<file path="src/rtl/bus_steuerung.sv">
// bus_steuerung: arbitrating bus controller between the CPU instruction/data ports, one
// synchronous single-port RAM and IO_KANAELE output registers. IO read-back: BUS_IO_RUECKLESEN_EN.
module bus_steuerung #(
    parameter int unsigned ADR_BITS   = 10,
    parameter int unsigned IO_KANAELE = 2,
    parameter int unsigned IO_BREITE  = 8
) (
    input  logic                            Clock,
    input  logic                            Reset,
    input  logic [31:0]                     InstruktionAdresse,
    input  logic                            LeseInstruktion,
    input  logic [31:0]                     DatenAdresse,
    input  logic [31:0]                     DatenRaus,
    input  logic                            LeseDaten,
    input  logic                            SchreibeDaten,
    output logic [31:0]                     Instruktion,
    output logic [31:0]                     DatenRein,
    output logic                            InstruktionGeladen,
    output logic                            DatenGeladen,
    output logic                            DatenGespeichert,
    output logic [ADR_BITS-1:0]             RAMAdresse,
    output logic [31:0]                     RAMDatenInput,
    output logic                            RAMSchreibenAn,
    input  logic [31:0]                     RAMDatenOutput,
    output logic [IO_KANAELE*IO_BREITE-1:0] IOAusgang
);

    typedef enum logic [2:0] {
        LEERLAUF,
        I_LESEN,
        D_LESEN,
        D_SCHREIBEN,
        WARTEN
    } zustand_t;

    zustand_t                             r_zustand, w_zustand_d;
    logic                                 r_ist_instr, w_ist_instr_d;
    logic                                 r_auch_lesen, w_auch_lesen_d;
    logic [31:0]                          r_instruktion, w_instruktion_d;
    logic [31:0]                          r_daten_rein, w_daten_rein_d;
    logic                                 r_instr_geladen, w_instr_geladen_d;
    logic                                 r_geladen, w_geladen_d;
    logic                                 r_gespeichert, w_gespeichert_d;
    logic [ADR_BITS-1:0]                  r_ram_adr, w_ram_adr_d;
    logic [31:0]                          r_ram_wdat, w_ram_wdat_d;
    logic                                 r_ram_we, w_ram_we_d;
    logic [IO_KANAELE-1:0][IO_BREITE-1:0] r_io, w_io_d;

    logic        w_io_sel;
    logic [3:0]  w_io_kanal;
    logic [31:0] w_io_lesewert;
    logic        w_schreib;
    logic        w_lies;
    logic        w_instr;
    logic        w_unused_bits;

    assign w_io_sel      = DatenAdresse[31];
    assign w_io_kanal    = DatenAdresse[3:0];
    assign w_unused_bits = ^{InstruktionAdresse, DatenAdresse, DatenRaus};

    // A request is ignored in its own ack cycle: the requester only drops it on the next edge.
    assign w_schreib = SchreibeDaten & ~r_gespeichert;
    assign w_lies    = LeseDaten & ~r_geladen;
    assign w_instr   = LeseInstruktion & ~r_instr_geladen;

    always_comb begin
        w_io_lesewert = '0;
`ifdef BUS_IO_RUECKLESEN_EN
        for (int k = 0; k < int'(IO_KANAELE); k++) begin
            if (w_io_kanal == 4'(k)) begin
                w_io_lesewert[IO_BREITE-1:0] = r_io[k];
            end
        end
`endif
    end

    always_comb begin
        w_zustand_d       = r_zustand;
        w_ist_instr_d     = r_ist_instr;
        w_auch_lesen_d    = r_auch_lesen;
        w_instruktion_d   = r_instruktion;
        w_daten_rein_d    = r_daten_rein;
        w_instr_geladen_d = 1'b0;
        w_geladen_d       = 1'b0;
        w_gespeichert_d   = 1'b0;
        w_ram_adr_d       = r_ram_adr;
        w_ram_wdat_d      = r_ram_wdat;
        w_ram_we_d        = 1'b0;
        w_io_d            = r_io;

        case (r_zustand)
            LEERLAUF: begin
                if (w_schreib) begin
                    if (w_io_sel) begin
                        // Channels at or above IO_KANAELE match nothing: write is dropped.
                        for (int k = 0; k < int'(IO_KANAELE); k++) begin
                            if (w_io_kanal == 4'(k)) begin
                                w_io_d[k] = DatenRaus[IO_BREITE-1:0];
                            end
                        end
                        w_gespeichert_d = 1'b1;
                        w_geladen_d     = w_lies;
                    end else begin
                        w_ram_adr_d    = DatenAdresse[ADR_BITS-1:0];
                        w_ram_wdat_d   = DatenRaus;
                        w_ram_we_d     = 1'b1;
                        w_auch_lesen_d = w_lies;
                        w_zustand_d    = D_SCHREIBEN;
                    end
                end else if (w_lies) begin
                    if (w_io_sel) begin
                        w_daten_rein_d = w_io_lesewert;
                        w_geladen_d    = 1'b1;
                    end else begin
                        w_ram_adr_d   = DatenAdresse[ADR_BITS-1:0];
                        w_ist_instr_d = 1'b0;
                        w_zustand_d   = D_LESEN;
                    end
                end else if (w_instr) begin
                    w_ram_adr_d   = InstruktionAdresse[ADR_BITS-1:0];
                    w_ist_instr_d = 1'b1;
                    w_zustand_d   = I_LESEN;
                end
            end
            I_LESEN, D_LESEN: begin
                w_zustand_d = WARTEN;
            end
            WARTEN: begin
                if (r_ist_instr) begin
                    w_instruktion_d   = RAMDatenOutput;
                    w_instr_geladen_d = 1'b1;
                end else begin
                    w_daten_rein_d = RAMDatenOutput;
                    w_geladen_d    = 1'b1;
                end
                w_zustand_d = LEERLAUF;
            end
            D_SCHREIBEN: begin
                w_gespeichert_d = 1'b1;
                w_geladen_d     = r_auch_lesen;
                w_auch_lesen_d  = 1'b0;
                w_zustand_d     = LEERLAUF;
            end
            default: begin
                w_zustand_d = LEERLAUF;
            end
        endcase
    end

    always_ff @(posedge Clock) begin
        if (Reset) begin
            r_zustand       <= LEERLAUF;
            r_ist_instr     <= 1'b0;
            r_auch_lesen    <= 1'b0;
            r_instruktion   <= '0;
            r_daten_rein    <= '0;
            r_instr_geladen <= 1'b0;
            r_geladen       <= 1'b0;
            r_gespeichert   <= 1'b0;
            r_ram_adr       <= '0;
            r_ram_wdat      <= '0;
            r_ram_we        <= 1'b0;
            r_io            <= '0;
        end else begin
            r_zustand       <= w_zustand_d;
            r_ist_instr     <= w_ist_instr_d;
            r_auch_lesen    <= w_auch_lesen_d;
            r_instruktion   <= w_instruktion_d;
            r_daten_rein    <= w_daten_rein_d;
            r_instr_geladen <= w_instr_geladen_d;
            r_geladen       <= w_geladen_d;
            r_gespeichert   <= w_gespeichert_d;
            r_ram_adr       <= w_ram_adr_d;
            r_ram_wdat      <= w_ram_wdat_d;
            r_ram_we        <= w_ram_we_d;
            r_io            <= w_io_d;
        end
    end

    assign Instruktion        = r_instruktion;
    assign DatenRein          = r_daten_rein;
    assign InstruktionGeladen = r_instr_geladen;
    assign DatenGeladen       = r_geladen;
    assign DatenGespeichert   = r_gespeichert;
    assign RAMAdresse         = r_ram_adr;
    assign RAMDatenInput      = r_ram_wdat;
    assign RAMSchreibenAn     = r_ram_we;
    assign IOAusgang          = r_io;

endmodule

</file>
<file path="config.mk">
export PLATFORM = ihp-sg13g2
export DESIGN_NAME = bus_steuerung
export DESIGN_NICKNAME = d
export VERILOG_FILES = /design/src/rtl/bus_steuerung.sv
export SDC_FILE = /design/constraint.sdc
export NUM_CORES = 1
export LEC_CHECK = 0
export BUFFER_PORTS_ARGS = -buffer_cell sg13g2_buf_2
export CAP_MARGIN = 40
export CORE_MARGIN = 20
export CORE_UTILIZATION = 50
export DETAILED_ROUTE_END_ITERATION = 8
export HOLD_SLACK_MARGIN = 0.08
export PLACE_DENSITY_LB_ADDON = 0.05
export SKIP_CTS_REPAIR_TIMING = 1
export SLEW_MARGIN = 40
export SYNTH_ARGS = -nofsm -noshare
export SYNTH_HDL_FRONTEND = slang
export SYNTH_SLANG_ARGS = --single-unit
</file>
<file path="constraint.sdc">
create_clock -name Clock -period 1.9 [get_ports Clock]
set_clock_uncertainty 0.2 [all_clocks]
set_input_delay 0.475 -clock Clock [delete_from_list [all_inputs] [get_ports Clock]]
set_output_delay 0.475 -clock Clock [all_outputs]
set_load 0.01 [all_outputs]
</file>
==> results of run 1 <==
-- critical path, cell delays in order, from the launching register on --
cell and delay (ns):
sg13g2_dfrbpq_1 0.25, sg13g2_nor2_1 0.17, sg13g2_nand3_1 0.39, sg13g2_buf_1 0.24, sg13g2_nand2_1 0.07, sg13g2_a21oi_1 0.06
-- where the power goes --
group | internal [mW] | switching (mW)
registers | 3.94 | 0.0543
clock network | 2.49 | 0.995
logic | 0.272 | 0.348
total | 6.71 | 1.40
-- worst max-delay path by stage --
stage	start	end	slack (ns)	cells past startpoint
floorplan	SchreibeDaten	IOAusgang[0]	0.31	7
global placement	LeseDaten	DatenRein[17]	0.08	7
detailed placement	LeseDaten	DatenRein[18]	0.07	7
CTS	r_zustand[1]	Instruktion[5]	0.33	5
global route	r_zustand[1]	Instruktion[5]	0.18	5
finish	r_zustand[1]	Instruktion[5]	0.38	5
-- layer usage --
layer,up-vias,GRT usage,share of wire
Metal1,2974,-,-
Metal2,2468,0.254,0.54
Metal3,123,0.152,0.43
Metal4,0,0.00277,0.031
Metal5,-,0,0
-- layout make-up --
type	count	area [um2]
clock buffer	49	1500
clock inverter	3	16.3
tie	131	951
multi-input combinational	398	3680
timing repair buffer	324	3020
fill	958	5370
sequential	131	6420
inverter	40	218
-- cell usage in the layout, fill, tap and decap left out --
| cell type | n |
|---|---|
| sg13g2_a22oi_1 | 27 |
| sg13g2_or3_1 | 1 |
| sg13g2_nor2b_1 | 23 |
| sg13g2_buf_1 | 73 |
| sg13g2_a21o_1 | 10 |
| sg13g2_o21ai_1 | 10 |
| sg13g2_nor4_2 | 3 |
| sg13g2_nand4_1 | 9 |
| sg13g2_nand3_1 | 5 |
| sg13g2_dfrbpq_1 | 131 |
| sg13g2_buf_2 | 222 |
| sg13g2_dlygate4sd3_1 | 28 |
| sg13g2_and4_1 | 1 |
| sg13g2_nor3_2 | 2 |
| sg13g2_nand2_1 | 158 |
| sg13g2_nor2_1 | 16 |
| sg13g2_buf_8 | 33 |
| sg13g2_and2_1 | 6 |
| sg13g2_nand3b_1 | 1 |
| sg13g2_nor3_1 | 5 |
| sg13g2_a21oi_1 | 77 |
| sg13g2_buf_4 | 1 |
| sg13g2_mux2_1 | 13 |
| sg13g2_a221oi_1 | 11 |
| sg13g2_nor4_1 | 12 |
| sg13g2_nand2b_1 | 4 |
| sg13g2_xnor2_1 | 1 |
| sg13g2_tiehi | 131 |
| sg13g2_or4_1 | 1 |
| sg13g2_and3_1 | 1 |
| sg13g2_buf_16 | 16 |
| sg13g2_nor2_2 | 1 |
| sg13g2_inv_1 | 43 |
-- cell families (layout without fill, tap and decap cells) --
| family | after synthesis | count (layout) | synth area share |
|---|---|---|---|
| XOR/XNOR | 1 | 1 | 0.00133 |
| other | 1 | 131 | 0.000663 |
| AND/OR/NAND/NOR | 249 | 249 | 0.188 |
| buffers and inverters | 95 | 416 | 0.0769 |
| multiplexers | 13 | 13 | 0.0216 |
| AO/OA/AOI/OAI | 135 | 135 | 0.125 |
| flip-flops | 131 | 131 | 0.586 |
-- synthesized netlist by cell type (6+ instances only) --
cell type / count / area [um2]
sg13g2_a21oi_1: 77 / 699
sg13g2_nor2_1: 16 / 116
sg13g2_buf_2: 8 / 72.6
sg13g2_a22oi_1: 27 / 293
sg13g2_and2_1: 6 / 54.4
sg13g2_nor4_1: 12 / 131
sg13g2_dfrbpq_1: 131 / 6420
sg13g2_buf_1: 31 / 225
sg13g2_buf_4: 8 / 116
sg13g2_o21ai_1: 10 / 90.7
sg13g2_nor2b_1: 23 / 209
sg13g2_nand4_1: 9 / 98.0
sg13g2_nand2_1: 158 / 1150
sg13g2_mux2_1: 13 / 236
sg13g2_buf_8: 7 / 165
sg13g2_inv_1: 40 / 218
sg13g2_a21o_1: 10 / 127
sg13g2_a221oi_1: 11 / 160
-- metrics by stage --
stage               power (mW)   util  hold WS (ns)  setup slack [ns]
floorplan                 4.35      -        0.0926             0.312
global placement          4.58  0.653        0.0845            0.0755
detailed placement        4.60  0.653        0.0916            0.0722
CTS                       8.09  0.725        0.0614             0.329
global route              8.34  0.746        0.0774             0.179
finish                    8.10  0.746        0.0825             0.378
-- sequential cells by signal, indices dropped and copies added (netlist names) --
signal / count
InstruktionGeladen: 1
RAMDatenInput: 32
RAMSchreibenAn: 1
r_zustand: 3
r_ist_instr: 1
DatenRein: 32
IOAusgang: 16
DatenGespeichert: 1
Instruktion: 32
DatenGeladen: 1
RAMAdresse: 10
r_auch_lesen: 1
==> load_flow_metrics.sql, run 1 <==
INSERT INTO impl_metrics (metric_group, metric, value, unit) VALUES
('setup_path', 'setup.worst_path.end_class', 'flop', ''),
('placed_design', 'postPlaceCellArea', '0.0138', 'mm2'),
('power_and_ir_drop', 'leakagePower', '448', 'nW'),
('drt', 'antenna_violating_nets_post_route', '0', ''),
('setup_path', 'worst_ep_required_time', '1.93', 'ns'),
('timing', 'finalWorstPathRequiredPeriod', '1.52', 'ns'),
('timing', 'slew_headroom', '0.837', ''),
('drt', 'detail_route.wirelength', '26900', 'um'),
('placed_design', 'place_inst', '996', ''),
('cts', 'clk_pin_slew', '0.02', 'ns'),
('drt', 'detail_route.drc_violations', '0', ''),
('floorplanning', 'fp-row-count', '38', ''),
('layout', 'final_area', '0.0158', 'mm2'),
('logic_synthesis', 'ys_dominant_reg_cell', 'sg13g2_dfrbpq_1', ''),
('cts', 'clock-sinks', '131', ''),
('cts', 'worstSkewPairLatency', '0.36', 'ns'),
('layout', 'final_cell_count_no_fill', '1076', ''),
('run', 'max_cap_violations', '0', ''),
('layout', 'fin_nets', '1208', ''),
('cts', 'cts.root.buffer_cell', 'sg13g2_buf_8', ''),
('cts', 'h-tree-depth', '5', ''),
('timing', 'hold_viol', '0', ''),
('drt', 'post_drt_via_cell_ratio', '5.17', ''),
('cts', 'cts_tree', 'done', ''),
('layout', 'antenna_cells_inserted', '0', ''),
('global_routing', 'groute.usage.overall', '0.0991', ''),
('timing', 'final-setup-viol-count', '0', ''),
('logic_synthesis', 'synth-warning-count', '1', ''),
('setup_path', 'critical_path.reg2reg.endpoint', 'Instruktion[5]', ''),
('timing', 'achievable-frequency', '657', 'MHz'),
('logic_synthesis', 'ys_types', '32', ''),
('setup_path', 'ff2ff_path_depth', '5', ''),
('cts', 'ctsLongestPathBuffers', '3', ''),
('placed_design', 'numPortBuffers', '215', ''),
('logic_synthesis', 'synth_seq_cells', '131', ''),
('hold_path', 'timing.hold.worst_path_depth', '3', ''),
('floorplanning', 'ios', '259', ''),
('setup_path', 'criticalPathCategory', 'reg -> reg', ''),
('setup_path', 'worst_ep_arrival_time', '1.56', 'ns'),
('global_routing', 'antenna_violations_before_repair', '0', ''),
('global_routing', 'grt_pass1_wl', '40200', 'um'),
('floorplanning', 'initial_utilization', '0.517', ''),
('power_and_ir_drop', 'p_per_area', '513', 'mW/mm2'),
('timing', 'setup_repair_after_global_routing_missed_its_margin', 'false', ''),
('global_routing', 'grt_max_degree', '17', ''),
('drt', 'detailroute.wirelength.metal4', '843', 'um'),
('drt', 'drt-metal2-wl', '14600', 'um'),
('logic_synthesis', 'ys_seq_area_frac', '0.586', ''),
('timing', 'setup_total_negative_slack', '0', 'ns'),
('hold_path', 'endpoint_with_the_worst_hold_slack', 'RAMDatenInput[12]', ''),
('layout', 'post_route_cells_drive_above_1_share', '0.258', ''),
('hold_path', 'worstHoldPathType', 'in -> reg', ''),
('setup_path', 'worstPathMaxFanout', '8', ''),
('status', 'outcome', 'complete, but fails checks', ''),
('setup_path', 'timing.critical_path.from_type', 'flop', ''),
('timing', 'final_max_slew_violation_count', '0', ''),
('floorplanning', 'die_area', '0.0353', 'mm2'),
('setup_path', 'worst-r2r-setup-slack', '0.38', 'ns'),
('cts', 'cts-buffers-inserted', '49', ''),
('power_and_ir_drop', 'ir_worst_vdd', '5.79', 'mV'),
('layout', 'syn2layout_area_growth', '44.4', '%'),
('status', 'violations', 'fanout limit', ''),
('hold_path', 'hold_path.startpoint', 'DatenRaus[12]', ''),
('floorplanning', 'tapCellCount', '0', ''),
('setup_path', 'rr_startpoint', 'r_zustand[1]', ''),
('floorplanning', 'core_region_area', '0.0212', 'mm2'),
('drt', 'first_pass_iters', '5', ''),
('timing', 'final_clock_period_utilization_by_the_worst_path', '0.801', ''),
('floorplanning', 'die_h', '188', 'um'),
('placed_design', 'dpl.hpwl', '21200', 'um'),
('placed_design', 'place.gp.congestion', '0.577', ''),
('drt', 'wl_per_cell', '25.0', 'um'),
('drt', 'metal3_wirelength', '11500', 'um'),
('floorplanning', 'die-width', '188', 'um'),
('logic_synthesis', 'synth.avg_cell_area', '17.5', 'um2'),
('timing', 'max_slew.worst_pin.slew', '0.409', 'ns'),
('logic_synthesis', 'number_of_instances_in_the_synthesized_netlist', '625', ''),
('global_routing', 'vias_in_the_first_global_route', '5825', ''),
('global_routing', 'global_route.overflow_total', '0', ''),
('timing', 'fanout_violations', '1', ''),
('drt', 'first_iter_violations', '318', ''),
('drt', 'vias', '5565', ''),
('logic_synthesis', 'synth_area', '0.0109', 'mm2');
No activity file was read; power rests on OpenSTA's default activity.
==> inputs of run 2 (changes only) <==
--- a/config.mk
+++ b/config.mk
@@ -8,7 +8,7 @@
 export BUFFER_PORTS_ARGS = -buffer_cell sg13g2_buf_2
 export CAP_MARGIN = 40
 export CORE_MARGIN = 20
-export CORE_UTILIZATION = 50
+export CORE_UTILIZATION = 45
 export DETAILED_ROUTE_END_ITERATION = 8
 export HOLD_SLACK_MARGIN = 0.08
 export PLACE_DENSITY_LB_ADDON = 0.05
==> constraint.sdc (replaced) <==
create_clock -name Clock -period 1.26 [get_ports Clock]
set_clock_uncertainty 0.2 [all_clocks]
set_input_delay 0.315 -clock Clock [delete_from_list [all_inputs] [get_ports Clock]]
set_output_delay 0.315 -clock Clock [all_outputs]
set_load 0.01 [all_outputs]
==> load_flow_metrics.sql, run 2 (synthesis gave the netlist of run 1 again) <==
INSERT INTO impl_metrics (metric_group, metric, value, unit) VALUES
('hold_path', 'worstHoldPathType', 'reg -> reg', ''),
('timing', 'final-setup-viol-count', '28', ''),
('setup_path', 'critical_path.reg2reg.endpoint', 'DatenRein[26]', ''),
('layout', 'area_of_combinational_cells_with_multiple_inputs', '0.00388', 'mm2'),
('cts', 'cts.root.buffer_cell', 'sg13g2_buf_8', ''),
('drt', 'post_drt_via_cell_ratio', '5.16', ''),
('drt', 'vias', '6047', ''),
('timing', 'final_clock_period_utilization_by_the_worst_path', '1.05', ''),
('cts', 'cts-buffers-inserted', '49', ''),
('setup_path', 'worst_ep_required_time', '1.29', 'ns'),
('layout', 'syn2layout_area_growth', '63.9', '%'),
('layout', 'post_layout_utilization_of_the_core', '0.763', ''),
('placed_design', 'dpl.hpwl', '22000', 'um'),
('setup_path', 'worst_ep_arrival_time', '1.35', 'ns'),
('setup_path', 'cpLargestDelayFamily', 'simple AND/OR/NAND/NOR gates', ''),
('layout', 'final_area', '0.0179', 'mm2'),
('timing', 'fanout_violations', '1', ''),
('status', 'outcome', 'complete, but fails checks', ''),
('layout', 'post_route_cells_drive_above_1_share', '0.333', ''),
('drt', 'first_pass_iters', '5', ''),
('floorplanning', 'die_h', '196', 'um'),
('global_routing', 'grt_max_degree', '17', ''),
('floorplanning', 'tapCellCount', '0', ''),
('floorplanning', 'fp-row-count', '40', ''),
('setup_path', 'cp_slowest_cell', 'sg13g2_dfrbpq_2', ''),
('layout', 'antenna_cells_inserted', '0', ''),
('layout', 'num-fill-cells', '972', ''),
('layout', 'final-seq-area', '0.00642', 'mm2'),
('cts', 'ctsLongestPathBuffers', '3', ''),
('setup_path', 'worst-path-buf-inv', '3', ''),
('floorplanning', 'die_area', '0.0384', 'mm2'),
('setup_path', 'ff2ff_path_depth', '7', ''),
('global_routing', 'vias_in_the_first_global_route', '5930', ''),
('global_routing', 'antenna_violations_before_repair', '0', ''),
('power_and_ir_drop', 'p_per_area', '705', 'mW/mm2'),
('layout', 'most_frequent_cells_in_the_layout', '236 x sg13g2_buf_2, 131 x sg13g2_tiehi, 128 x sg13g2_nand2_1, 127 x sg13g2_dfrbpq_1, 78 x sg13g2_dlygate4sd3_1', ''),
('run', 'max_cap_violations', '0', ''),
('cts', 'worstSkewPairLatency', '0.36', 'ns'),
('timing', 'achievable-frequency', '757', 'MHz'),
('global_routing', 'groute.usage.overall', '0.0947', ''),
('power_and_ir_drop', 'ir_worst_vdd', '18.6', 'mV'),
('placed_design', 'place.gp.congestion', '0.596', ''),
('hold_path', 'endpoint_with_the_worst_hold_slack', 'RAMDatenInput[24]', ''),
('global_routing', 'grt_pass1_wl', '41600', 'um'),
('hold_path', 'hold_path.startpoint', 'RAMDatenInput[24]', ''),
('placed_design', 'pre_cts_slack', '-0.241', 'ns'),
('cts', 'clock-sinks', '131', ''),
('setup_path', 'timing.critical_path.from_type', 'flop', ''),
('timing', 'slew_headroom', '0.920', ''),
('global_routing', 'global_route.overflow_total', '0', ''),
('setup_path', 'worstPathMaxFanout', '8', ''),
('timing', 'setup_ws', '-0.0608', 'ns'),
('cts', 'cts_tree', 'done', ''),
('hold_path', 'timing.hold.worst_path_depth', '2', ''),
('placed_design', 'postPlaceCellArea', '0.0147', 'mm2'),
('setup_path', 'worst-r2r-setup-slack', '-0.06', 'ns'),
('drt', 'detail_route.drc_violations', '0', ''),
('power_and_ir_drop', 'leakagePower', '514', 'nW'),
('floorplanning', 'die-width', '196', 'um'),
('drt', 'detail_route.wirelength', '29100', 'um'),
('timing', 'hold_viol', '0', ''),
('setup_path', 'crit_path_max_incr_delay', '0.20', 'ns'),
('drt', 'first_iter_violations', '382', ''),
('timing', 'finalWorstPathRequiredPeriod', '1.32', 'ns'),
('drt', 'wl_per_cell', '24.8', 'um'),
('setup_path', 'criticalPathCategory', 'reg -> reg', ''),
('setup_path', 'setup.worst_path.end_class', 'flop', ''),
('timing', 'hold_ws', '0.0887', 'ns'),
('timing', 'max_slew.worst_pin.slew', '0.200', 'ns'),
('setup_path', 'crit_path_cell_trace', 'nor3_2, nand4_1, buf_1, nand3_1, buf_8, buf_2, a22oi_1', ''),
('cts', 'clk_pin_slew', '0.02', 'ns'),
('layout', 'mostFrequentLayoutCell', 'sg13g2_buf_2', ''),
('timing', 'setup_repair_after_global_routing_missed_its_margin', 'true', ''),
('timing', 'final_max_slew_violation_count', '0', ''),
('placed_design', 'numPortBuffers', '215', ''),
('floorplanning', 'initial_utilization', '0.465', ''),
('status', 'violations', 'fanout limit, setup timing', ''),
('cts', 'h-tree-depth', '5', ''),
('layout', 'fin_nets', '1305', ''),
('floorplanning', 'core_region_area', '0.0235', 'mm2'),
('drt', 'antenna_violating_nets_post_route', '0', ''),
('floorplanning', 'ios', '259', ''),
('setup_path', 'rr_startpoint', 'r_zustand[2]', '');
[run 2: cell types whose count changed in the layout (fill, tap and decap cells not counted), moves of 10 or more]
cell,previous run,this run
sg13g2_nand2_2,0,30
sg13g2_buf_2,222,236
sg13g2_dlygate4sd3_1,28,78
sg13g2_buf_8,33,67
sg13g2_buf_1,73,58
sg13g2_a21oi_2,0,10
sg13g2_buf_4,1,12
sg13g2_nand2_1,158,128
sg13g2_a21oi_1,77,67
[run 2: how the worst max path moves through the flow]
stage / start / cells past startpoint / slack (ns) / end
finish: r_zustand[2] / 7 / -0.06 / DatenRein[26]
global route: r_zustand[2] / 7 / -0.11 / DatenRein[26]
detailed placement: SchreibeDaten / 8 / -0.24 / DatenRein[10]
global placement: SchreibeDaten / 8 / -0.21 / RAMDatenInput[25]
floorplan: SchreibeDaten / 7 / -0.15 / IOAusgang[0]
CTS: r_zustand[2] / 7 / -0.09 / DatenRein[10]
[run 2: cell type report]
cell class,count,share of cell area
sequential,131,0.358
timing repair buffer,421,0.276
multi-input combinational,398,0.216
clock buffer,49,0.0838
tie,131,0.0530
inverter,40,0.0121
clock inverter,3,0.000910
[run 2: worst min-delay path, stage by stage, from the launching register on]
cell	delay [ns]
sg13g2_dfrbpq_1	0.17
sg13g2_nand2_1	0.03
sg13g2_a21oi_1	0.05
[run 2: stage by stage]
stage / setup TNS, ns / power (mW) / cells
floorplan: -1.53 / 6.58 / 755
global placement: -14.56 / 7.09 / 1026
detailed placement: -17.99 / 7.12 / 1026
CTS: -3.25 / 12.4 / 1078
global route: -3.56 / 13.0 / 1173
finish: -0.707 / 12.6 / 1173
[run 2: layer usage]
layer | vias to the layer above | wire (um) | track usage
Metal1 | 3167 | - | -
Metal2 | 2748 | 15900 | 0.243
Metal3 | 132 | 12400 | 0.146
Metal4 | 0 | 761 | 0.000574
Metal5 | - | 0 | 0
[run 2: report_power, final]
group	switching (mW)	internal (mW)	total, mW
Sequential	0.0776	5.94	6.02
Combinational	0.621	0.700	1.32
Clock	1.53	3.76	5.30
Total	2.23	10.4	12.6
==> inputs of run 3 (changes only) <==
--- a/config.mk
+++ b/config.mk
@@ -8,7 +8,7 @@
 export BUFFER_PORTS_ARGS = -buffer_cell sg13g2_buf_2
 export CAP_MARGIN = 40
 export CORE_MARGIN = 20
-export CORE_UTILIZATION = 45
+export CORE_UTILIZATION = 30
 export DETAILED_ROUTE_END_ITERATION = 8
 export HOLD_SLACK_MARGIN = 0.08
 export PLACE_DENSITY_LB_ADDON = 0.05
==> constraint.sdc (replaced) <==
create_clock -name Clock -period 1.4 [get_ports Clock]
set_clock_uncertainty 0.2 [all_clocks]
set_input_delay 0.35 -clock Clock [delete_from_list [all_inputs] [get_ports Clock]]
set_output_delay 0.35 -clock Clock [all_outputs]
set_load 0.01 [all_outputs]
==> load_flow_metrics.sql, run 3 (synthesis gave the netlist of run 1 again) <==
INSERT INTO impl_metrics (metric_group, metric, value, unit) VALUES
('floorplanning', 'core_region_area', '0.0353', 'mm2'),
('layout', 'num-fill-cells', '2107', ''),
('cts', 'clk_pin_slew', '0.03', 'ns'),
('drt', 'antenna_violating_nets_post_route', '0', ''),
('setup_path', 'setup.worst_path.end_class', 'flop', ''),
('global_routing', 'grt_pass1_wl', '43300', 'um'),
('timing', 'final-setup-viol-count', '0', ''),
('floorplanning', 'ios', '259', ''),
('power_and_ir_drop', 'ir_worst_vdd', '16.8', 'mV'),
('drt', 'first_iter_violations', '216', ''),
('layout', 'mostFrequentLayoutCell', 'sg13g2_buf_2', ''),
('setup_path', 'worst_ep_arrival_time', '1.36', 'ns'),
('status', 'violations', 'fanout limit', ''),
('global_routing', 'groute.usage.overall', '0.0709', ''),
('cts', 'clock-sinks', '131', ''),
('layout', 'syn2layout_area_growth', '55.1', '%'),
('floorplanning', 'die_h', '231', 'um'),
('drt', 'detail_route.wirelength', '29000', 'um'),
('layout', 'fin_nets', '1263', ''),
('timing', 'achievable-frequency', '755', 'MHz'),
('power_and_ir_drop', 'p_per_area', '660', 'mW/mm2'),
('drt', 'post_drt_via_cell_ratio', '5.06', ''),
('global_routing', 'antenna_violations_before_repair', '0', ''),
('run', 'max_cap_violations', '0', ''),
('setup_path', 'worstPathMaxFanout', '8', ''),
('cts', 'cts-buffers-inserted', '49', ''),
('floorplanning', 'initial_utilization', '0.310', ''),
('drt', 'wl_per_cell', '25.6', 'um'),
('drt', 'detail_route.drc_violations', '0', ''),
('timing', 'finalWorstPathRequiredPeriod', '1.32', 'ns'),
('timing', 'final_max_slew_violation_count', '0', ''),
('floorplanning', 'tapCellCount', '0', ''),
('layout', 'post_layout_utilization_of_the_core', '0.481', ''),
('layout', 'most_frequent_cells_in_the_layout', '231 x sg13g2_buf_2, 158 x sg13g2_nand2_1, 131 x sg13g2_dfrbpq_1, 131 x sg13g2_tiehi, 77 x sg13g2_a21oi_1', ''),
('power_and_ir_drop', 'fin_total_pwr', '11.2', 'mW'),
('cts', 'cts_tree', 'done', ''),
('floorplanning', 'die-width', '231', 'um'),
('drt', 'vias', '5721', ''),
('cts', 'ctsLongestPathBuffers', '3', ''),
('global_routing', 'grt_max_degree', '17', ''),
('timing', 'hold_viol', '0', ''),
('setup_path', 'criticalPathCategory', 'in -> reg', ''),
('timing', 'slew_headroom', '0.926', ''),
('layout', 'post_route_cells_drive_above_1_share', '0.284', ''),
('floorplanning', 'fp-row-count', '49', ''),
('hold_path', 'worstHoldPathType', 'reg -> reg', ''),
('layout', 'area_of_combinational_cells_with_multiple_inputs', '0.00369', 'mm2'),
('cts', 'h-tree-depth', '5', ''),
('setup_path', 'worst_ep_required_time', '1.44', 'ns'),
('cts', 'cts.root.buffer_cell', 'sg13g2_buf_8', ''),
('drt', 'first_pass_iters', '4', ''),
('placed_design', 'place.gp.congestion', '0.567', ''),
('setup_path', 'timing.critical_path.from_type', 'input port', ''),
('timing', 'max_slew.worst_pin.slew', '0.185', 'ns'),
('placed_design', 'dpl.hpwl', '23200', 'um'),
('layout', 'antenna_cells_inserted', '0', ''),
('power_and_ir_drop', 'leakagePower', '1260', 'nW'),
('global_routing', 'global_route.overflow_total', '0', ''),
('timing', 'final_clock_period_utilization_by_the_worst_path', '0.946', ''),
('global_routing', 'vias_in_the_first_global_route', '6118', ''),
('status', 'outcome', 'complete, but fails checks', ''),
('layout', 'final-seq-area', '0.00642', 'mm2'),
('floorplanning', 'die_area', '0.0534', 'mm2'),
('cts', 'worstSkewPairLatency', '0.36', 'ns'),
('timing', 'fanout_violations', '1', ''),
('timing', 'setup_repair_after_global_routing_missed_its_margin', 'false', ''),
('placed_design', 'numPortBuffers', '215', '');
run 3: cell types whose count changed in the layout (fill, tap and decap cells not counted), moves of 10 or more:
cell	before	now
sg13g2_a21oi_2	10	0
sg13g2_nand2_1	128	158
sg13g2_dlygate4sd3_1	78	65
sg13g2_a21oi_1	67	77
sg13g2_buf_8	67	53
sg13g2_nand2_2	30	0
run 3: stage by stage:
stage / std cells / hold slack (ns) / setup WS, ns / setup TNS, ns / cell area [um2]
5_1_grt: 1131 / 0.0814 / 0.00297 / 0 / 17000
3_3_place_gp: 1014 / 0.0848 / -0.0861 / -4.36 / 14400
3_5_place_dp: 1014 / 0.0892 / -0.118 / -4.95 / 14400
4_1_cts: 1066 / -0.0718 / 0.00823 / 0 / 15900
6_report: 1131 / 0.0930 / 0.0762 / 0 / 17000
2_1_floorplan: 755 / 0.0926 / -0.0428 / -0.343 / 11900
run 3: worst paths after layout:
kind / startpoint / end / slack, ns / cells after the start
max: Reset / Instruktion[8] / 0.08 / 6
min: Instruktion[22] / Instruktion[22] / 0.09 / 2
max reg2reg: DatenGeladen / RAMAdresse[3] / 0.13 / 7
min reg2reg: Instruktion[22] / Instruktion[22] / 0.09 / 2
run 3: final cells by class:
cell class,instances,share of cell area
Multi-Input combinational cell,398,0.218
Clock inverter,3,0.000962
Sequential cell,131,0.378
Inverter,40,0.0128
Clock buffer,49,0.0886
Timing Repair Buffer,379,0.246
Tie cell,131,0.0560
run 3: worst max-delay path, cell delays in order:
cell and delay (ns):
sg13g2_buf_2 0.08, sg13g2_dlygate4sd3_1 0.39, sg13g2_buf_1 0.12, sg13g2_buf_2 0.15, sg13g2_buf_1 0.19, sg13g2_a21oi_1 0.07
run 3: power by group:
part	switching, mW	internal [mW]
combinational	0.507	0.532
clock	1.36	3.39
sequential	0.0691	5.35
run 3: routing by layer:
metal / GRT usage / wire length (um) / vias up / share of wire
Metal5: 0 / 0 / - / 0
Metal4: 0 / 421 / 0 / 0.015
Metal3: 0.117 / 13200 / 73 / 0.46
Metal2: 0.172 / 15400 / 2560 / 0.53
Metal1: - / - / 3088 / -
